$ cat src/rtl/level_loader_pkg.sv
// Shared types and sizing for the level loader, the tile-map RAM and the renderer.
// The tile count and index width are fixed for the 32x32 map.
package level_loader_pkg;

    typedef enum logic [2:0] {
        IDLE,
        FETCH,
        CAPTURE,
        WRITE,
        FINISH
    } state_t;

    localparam int TILE_W          = 8;
    localparam int INDEX_W         = 10;
    localparam int LEVEL_W         = 3;
    localparam int ROM_ADDR_W      = 30;
    localparam int TILES_PER_LEVEL = 1024;

    // Word address of a tile: base + level*tiles + index.
    function automatic logic [ROM_ADDR_W-1:0] tile_rom_addr(
        input int                 base,
        input int                 tiles,
        input logic [LEVEL_W-1:0] lvl,
        input logic [INDEX_W-1:0] idx
    );
        return ROM_ADDR_W'(base) + ROM_ADDR_W'(lvl) * ROM_ADDR_W'(tiles) + ROM_ADDR_W'(idx);
    endfunction

endpackage

$ cat src/rtl/level_loader.sv
// Copies one tile level from the levels ROM into the tile-map RAM, one tile per 3 cycles.
// Optional feature: define LEVEL_LOADER_CHECKSUM_EN to add the mod-256 checksum port.
module level_loader
    import level_loader_pkg::*;
#(
    parameter int COLS     = 32,
    parameter int ROWS     = 32,
    parameter int LEVELS   = 8,
    parameter int ROM_BASE = 0
) (
    input  logic                  clock,
    input  logic                  reset,
    input  logic                  start,
    input  logic [LEVEL_W-1:0]    level,
    output logic                  busy,
    output logic                  done,
    output logic                  error,
    output logic                  rom_cs,
    output logic                  rom_read,
    output logic [ROM_ADDR_W-1:0] rom_address,
    input  logic [TILE_W-1:0]     rom_data,
    output logic                  map_write,
    output logic [INDEX_W-1:0]    map_address,
    output logic [TILE_W-1:0]     map_data,
    input  logic                  map_ready
`ifdef LEVEL_LOADER_CHECKSUM_EN
    ,
    output logic [TILE_W-1:0]     checksum
`endif
);

    localparam int                 TILES    = COLS * ROWS;
    localparam logic [INDEX_W-1:0] LAST_IDX = INDEX_W'(TILES - 1);

    state_t                  r_state;
    logic [LEVEL_W-1:0]      r_level;
    logic [INDEX_W-1:0]      r_index;
    logic [TILE_W-1:0]       r_hold;
    logic                    r_busy;
    logic                    r_done;
    logic                    r_error;
    logic                    r_rom_cs;
    logic [ROM_ADDR_W-1:0]   r_rom_addr;
    logic                    r_map_write;

    logic                    w_level_ok;
    logic                    w_start_accept;
    logic                    w_write_accept;

    assign w_level_ok     = int'(level) < LEVELS;
    assign w_start_accept = (r_state == IDLE) && start;
    assign w_write_accept = (r_state == WRITE) && map_ready;

    // ROM strobes and address are only ever loaded on the edge entering FETCH,
    // so they are settled well before the ROM's negedge sample.
    always_ff @(posedge clock or posedge reset) begin
        if (reset) begin
            r_state     <= IDLE;
            r_level     <= '0;
            r_index     <= '0;
            r_hold      <= '0;
            r_busy      <= 1'b0;
            r_done      <= 1'b0;
            r_error     <= 1'b0;
            r_rom_cs    <= 1'b0;
            r_rom_addr  <= '0;
            r_map_write <= 1'b0;
        end else begin
            r_done <= 1'b0;
            case (r_state)
                IDLE: begin
                    if (start) begin
                        r_level <= level;
                        r_index <= '0;
                        if (w_level_ok) begin
                            r_error    <= 1'b0;
                            r_busy     <= 1'b1;
                            r_rom_cs   <= 1'b1;
                            r_rom_addr <= tile_rom_addr(ROM_BASE, TILES, level, '0);
                            r_state    <= FETCH;
                        end else begin
                            r_error <= 1'b1;
                            r_done  <= 1'b1;
                            r_state <= FINISH;
                        end
                    end
                end
                FETCH: begin
                    r_rom_cs <= 1'b0;
                    r_state  <= CAPTURE;
                end
                CAPTURE: begin
                    r_hold      <= rom_data;
                    r_map_write <= 1'b1;
                    r_state     <= WRITE;
                end
                WRITE: begin
                    if (map_ready) begin
                        r_map_write <= 1'b0;
                        if (r_index == LAST_IDX) begin
                            r_busy  <= 1'b0;
                            r_done  <= 1'b1;
                            r_state <= FINISH;
                        end else begin
                            r_index    <= r_index + 1'b1;
                            r_rom_cs   <= 1'b1;
                            r_rom_addr <= tile_rom_addr(ROM_BASE, TILES, r_level, r_index + 1'b1);
                            r_state    <= FETCH;
                        end
                    end
                end
                FINISH: begin
                    r_state <= IDLE;
                end
                default: begin
                    r_state <= IDLE;
                end
            endcase
        end
    end

`ifdef LEVEL_LOADER_CHECKSUM_EN
    logic [TILE_W-1:0] r_checksum;

    always_ff @(posedge clock or posedge reset) begin
        if (reset) begin
            r_checksum <= '0;
        end else if (w_start_accept) begin
            r_checksum <= '0;
        end else if (w_write_accept) begin
            r_checksum <= r_checksum + r_hold;
        end
    end

    assign checksum = r_checksum;
`else
    logic w_unused_ok;
    assign w_unused_ok = w_start_accept ^ w_write_accept;
`endif

    assign busy        = r_busy;
    assign done        = r_done;
    assign error       = r_error;
    assign rom_cs      = r_rom_cs;
    assign rom_read    = r_rom_cs;
    assign rom_address = r_rom_addr;
    assign map_write   = r_map_write;
    assign map_address = r_index;
    assign map_data    = r_hold;

endmodule
$ cat config.mk
export PLATFORM = ihp-sg13g2
export DESIGN_NAME = level_loader
export DESIGN_NICKNAME = d
export VERILOG_FILES = /design/src/rtl/level_loader_pkg.sv /design/src/rtl/level_loader.sv
export SDC_FILE = /design/constraint.sdc
export NUM_CORES = 1
export LEC_CHECK = 0
export BUFFER_PORTS_ARGS = -buffer_cell sg13g2_buf_2
export CAP_MARGIN = 10
export CORE_ASPECT_RATIO = 0.9
export CORE_MARGIN = 18
export CORE_UTILIZATION = 54
export DETAILED_ROUTE_END_ITERATION = 7
export PLACE_DENSITY = 0.93
export SYNTH_ARGS = -nofsm -noshare
export SYNTH_HDL_FRONTEND = slang
export SYNTH_SLANG_ARGS = --single-unit
$ cat constraint.sdc
create_clock -name clock -period 3.17 [get_ports clock]
set_clock_uncertainty 0.2 [all_clocks]
set_input_delay 0.1585 -clock clock [delete_from_list [all_inputs] [get_ports clock]]
set_output_delay 0.1585 -clock clock [all_outputs]
set_load 0.005 [all_outputs]
After elaboration in Yosys (flattened, before gate mapping)
Cells that the tools add are included.
- add/subtract/negate cells: 2
- equality and inequality tests: 8
- multiplexer cells: 24
- reductions and logical operators: 10
- operators with widths (cell ; count):
    $mux 30 ; 3
    $pmux 30 s2 ; 1
    $mux 10 ; 3
    $pmux 10 s2 ; 1
    $add 13x10->14 ; 1
    $pmux 3 s4 ; 1
    $reduce_and 4->1 ; 3
    $add 10x1->10 const B ; 1
    $eq 10x10->1 const B ; 1
    $mux 1 ; 9
    $mux 3 ; 3
    $eq 3x2->1 const B ; 2
    $ne 2x2->1 const B ; 3
    $reduce_and 2->1 ; 3
    $pmux 1 s2 ; 2
    $reduce_bool 2->1 ; 2
    $eq 3x1->1 const B ; 1
    $logic_not 3->1 ; 1
    $pmux 1 s3 ; 1
    $reduce_bool 3->1 ; 1
    $ne 2x1->1 const B ; 1
- register bits after elaboration: 58
- input bits: 15
- output and inout bits: 54
- logic and storage cells: 53

Logic depth before layout (Yosys ltp)
- depth in word-level cells: 5
- gate-level depth with buffers: 7
- mapped depth without buffers: 4

Least setup slack after synthesis
No wires, ideal clock.
- kind: reg-to-reg
- from: register r_index[0], in the netlist map_address[0]
- to: register r_index[0], in the netlist map_address[0]
- library setup time: 118 ps
- data arrival time: 1016 ps
- data required time: 2852 ps
- path slack: 1836 ps
- stages on the path, launching flop included: 5
- path buffers: 0
- period minus slack after synthesis: 1334 ps
- path through: dfrbpq_1 > nand4_1 > nor4_2 > nor3_2 > mux2_1
- word-level cells in the longest chain between the ends: 4
- elaborated cells on any way between the ends: 7
- classes of those cells: 1 x add/sub; 2 x eq/ne; 3 x mux; 1 x reduce/logical
- RTL lines (element ; RTL line ; source):
    start: declaration ; level_loader.sv:37 ; logic [INDEX_W-1:0] r_index;
    start signal: assignment ; level_loader.sv:105 ; r_index <= r_index + 1'b1;
    $add 10x1->10 ; level_loader.sv:105 ;
    $mux 10 ; level_loader.sv:100 ; if (r_index == LAST_IDX) begin
    $mux 10 ; level_loader.sv:98 ; if (map_ready) begin
    $pmux 10 s2 ; level_loader.sv:70 ; case (r_state)
Parallel ways exist; a longest one is shown, timed or not. The select of a mux whose other input is x is not followed.
A chain may end at the register's enable or synchronous reset.

Final worst setup path
- from: register r_state[2]
- to: register r_rom_addr[11], in the netlist rom_address[11]
- word-level cells in the longest chain between the ends: 3
- elaborated cells on any way between the ends: 8
- classes of those cells: 4 x eq/ne; 1 x mux; 3 x reduce/logical
- RTL lines (element ; RTL line ; source):
    start: declaration ; level_loader.sv:35 ; state_t r_state;
    start signal: assignment ; level_loader.sv:58 ; r_state <= IDLE;
    start signal: assignment ; level_loader.sv:80 ; r_state <= FETCH;
    start signal: assignment ; level_loader.sv:84 ; r_state <= FINISH;
    $eq 3x2->1 / $logic_not 3->1 (equally long branches) ; level_loader.sv:70 ;
    $ne 2x2->1 (no line) / $reduce_bool 2->1 (equally long branches) ; -- ;
    $reduce_and 4->1 (no line) ; -- ;
    end signal: assignment ; level_loader.sv:79 ; r_rom_addr <= tile_rom_addr(ROM_BASE, TILES, level, '0);
    end signal: assignment ; level_loader.sv:107 ; r_rom_addr <= tile_rom_addr(ROM_BASE, TILES, r_level, r_index + 1'b1);
    end: declaration ; level_loader.sv:43 ; logic [ROM_ADDR_W-1:0] r_rom_addr;
Parallel ways exist; a longest one is shown, timed or not.

==> flow_summary.toml <==
[routing]
ant_nets = 0
dr.pass1.iters = 4
post_drt_wl_per_cell_um = 28.5
dr_wl_metal4_um = 294
drt-metal2-wl_um = 3870
vias = 1457
drc = 0
vias_per_cell = 5.97
first_iter_violations = 111
drt_wl_total_um = 6950
dr_wl_metal3_um = 2790

[setup_path]
cp.arrival_ps = 1490
rr_startpoint = "r_state[2]"
crit_path_max_fanout = 8
slowest_stage = "nand3b_1"
cpPeakStageDelay_ps = 250
cp-start-kind = "flop"
required_ps = 3070
cp-end-kind = "flop"
cp_cell_sequence = "nand3b_1 > buf_1 > nor4_2 > nor3_2 > mux2_1"
crit_start = "r_state[2]"
crit_type = "flop to flop"

[power_and_ir_drop]
p_seq_share_pct = 54.7
power_density_nw_per_um2 = 396
p_sw_share_pct = 26.3
pwr-share-clk_pct = 13.5
netSwitchingPower_uw = 390
comb_power_share_pct = 31.8
vdd_ir_drop_max_mv = 1.86
internal_power_mw = 1.09
leakagePower_nw = 129

[grt]
grt_first_pass_wirelength_um = 10300
grt_max_degree = 9
grt_usage_pct = 8.10
grt_pass1_vias = 1466
antenna_found_initial = 0
grt-ovfl-total = 0

[placement]
port_buffers = 50
placed_cells = 221
hpwl_um = 4860
gp_congestion = 0.490

[synthesis]
ys_types = 32
syn_area_um2 = 3010
yosys_warnings = 1
yosys_register_bits = 31
syn_avg_cell_area_um2 = 17.0
syn_inst = 177
seq_area_frac_synth_pct = 50.4

[cts]
cts_hold_buf = 13
cts_resized = 0
clk_pin_slew_ps = 40
cts.sink_count = 31
clk_latency_ps = 220
cts_max_level = 3
cts_setup_buffers = 0
cts_tree = "done"
ctsLongestPathBuffers = 2
cts_buffers = 9
cts_root_buffer = "buf_4"

[floorplanning]
coreArea_um2 = 5320
die_h_um = 107
die_w_um = 115
num_rows = 18
n_tap_cell = 0
ios = 69
die_area_um2 = 12300
start_util_pct = 56.6

[sta]
final.setup.tns_ps = 0
slew_violations = 0
slew_headroom_pct = 86.5
fin_crit_sh_pct = 50.1
tightest_slew_ps = 339
drv_fanout = 0
max_freq_ghz = 0.630
period_needed_ps = 1590
rsz0062_at_grt = "false"
finalHoldViolCount = 0
finalSetupViolCount = 0

[final_layout]
diodes = 0
fill_cells = 227
finalNonFillerCells = 244
final_nets = 260
syn_to_final_growth_pct = 24.3
drive_gt1_share_pct = 27.0
final_core_util_pct = 70.3

[run_status]
outcome = "complete, no violations"

[worst_hold_path]
hold_class = "input port to flop"
hp-start = "start"

[run]
cap_viol_max_count = 0
## cells by family (layout without fill, tap and decap cells)
group / after synthesis / after routing / synth area share (%)
simple gates: 57 / 57 / 18.8
buf+inv: 49 / 99 / 11.9
flops: 31 / 31 / 50.4
mux: 20 / 20 / 12.0
compound gates: 19 / 19 / 6.56
other cells: 1 / 18 / 0.241
## synthesized netlist by cell type
cell type | number | area (um2)
nor2b_2 | 1 | 12.7
mux2_1 | 20 | 363
or4_2 | 2 | 32.7
nand3_1 | 11 | 99.8
a21o_1 | 4 | 50.8
inv_1 | 13 | 70.8
nor3_2 | 1 | 16.3
or3_2 | 1 | 14.5
nor4_2 | 1 | 21.8
o21ai_1 | 8 | 72.6
or3_1 | 1 | 12.7
tielo | 1 | 7.26
and2_1 | 3 | 27.2
and4_1 | 1 | 14.5
nor2b_1 | 2 | 18.1
buf_2 | 2 | 18.1
buf_1 | 32 | 232
nand2_1 | 6 | 43.5
nor3_1 | 5 | 45.4
buf_8 | 1 | 23.6
a22oi_1 | 6 | 65.1
nand2b_1 | 4 | 36.3
nand4_1 | 4 | 43.5
a21oi_1 | 1 | 9.07
and3_1 | 1 | 12.7
nor2_1 | 7 | 50.8
or2_1 | 1 | 9.07
nand3b_1 | 1 | 12.7
or2_2 | 1 | 10.9
buf_4 | 1 | 14.5
nor4_1 | 3 | 32.7
dfrbpq_1 | 31 | 1520
## power groups by stage
stage          combinational (mW)  clock, mW  sequential, mW
3_3_place_gp                0.437          0           0.806
2_1_floorplan               0.290          0           0.799
6_report                    0.472      0.200           0.811
3_5_place_dp                0.448          0           0.813
4_1_cts                     0.462      0.194           0.807
5_1_grt                     0.515      0.216           0.824
## cell type report
class	instances	area (um2)	area share (%)
flip-flops and latches	31	1520	40.6
multi-input cells	96	1130	30.1
repair buffers	76	760	20.3
clock buffers	9	131	3.49
tie cells	18	131	3.49
inverters	13	70.8	1.89
clock inverters	1	5.44	0.145
## layout by cell type (no fill, tap or decap), drive strengths merged, types with 4 or more instances in the layout
master and instances:
buf 72, dfrbpq 31, mux2 20, tielo 18, inv 14, dlygate4sd3 13
nand3 11, o21ai 8, nor2 7, nand2 6, a22oi 6, nor3 6
nand4 4, a21o 4, nand2b 4, nor4 4
## routing by layer
metal | track usage (%) | vias up | share of wire (%)
Metal5 | 0 | - | 0
Metal1 | - | 724 | -
Metal4 | 0.198 | 0 | 4.2
Metal2 | 22.2 | 686 | 56
Metal3 | 11.4 | 47 | 40
## per-stage QoR
stage	setup WS, ps	hold slack (ps)	area, um2	total power [mW]
detailed placement	1600	98.5	3400	1.26
finish	1580	41.7	3740	1.48
floorplan	1840	69.2	3140	1.09
global route	1480	57.5	3740	1.56
global placement	1690	89.5	3400	1.24
CTS	1600	24.9	3740	1.46
## sequential cells by signal, indices dropped and copies added (netlist names)
register,flops
map_address,9
map_data,8
rom_address,4
r_level,3
r_state,3
busy,1
done,1
map_write,1
rom_cs,1
## worst max-delay path, delay by kind of cell (launching register included)
family,cells,cell delay (ps)
flip-flops,1,230
AND/OR/NAND/NOR,3,660
buffers and inverters,1,210
multiplexers,1,170
## path summary, 6_finish.rpt
path | cells after the start | slack [ps] | endpoint
max | 5 | 1580 | rom_address[11]
min | 4 | 40 | r_state[0]
max reg2reg | 5 | 1580 | rom_address[11]
min reg2reg | 1 | 110 | map_write
max in group asynchronous | 5 | 1890 | r_level[1]
min in group asynchronous | 3 | 350 | map_write
Note: power is estimated with default switching activity, not from simulation.
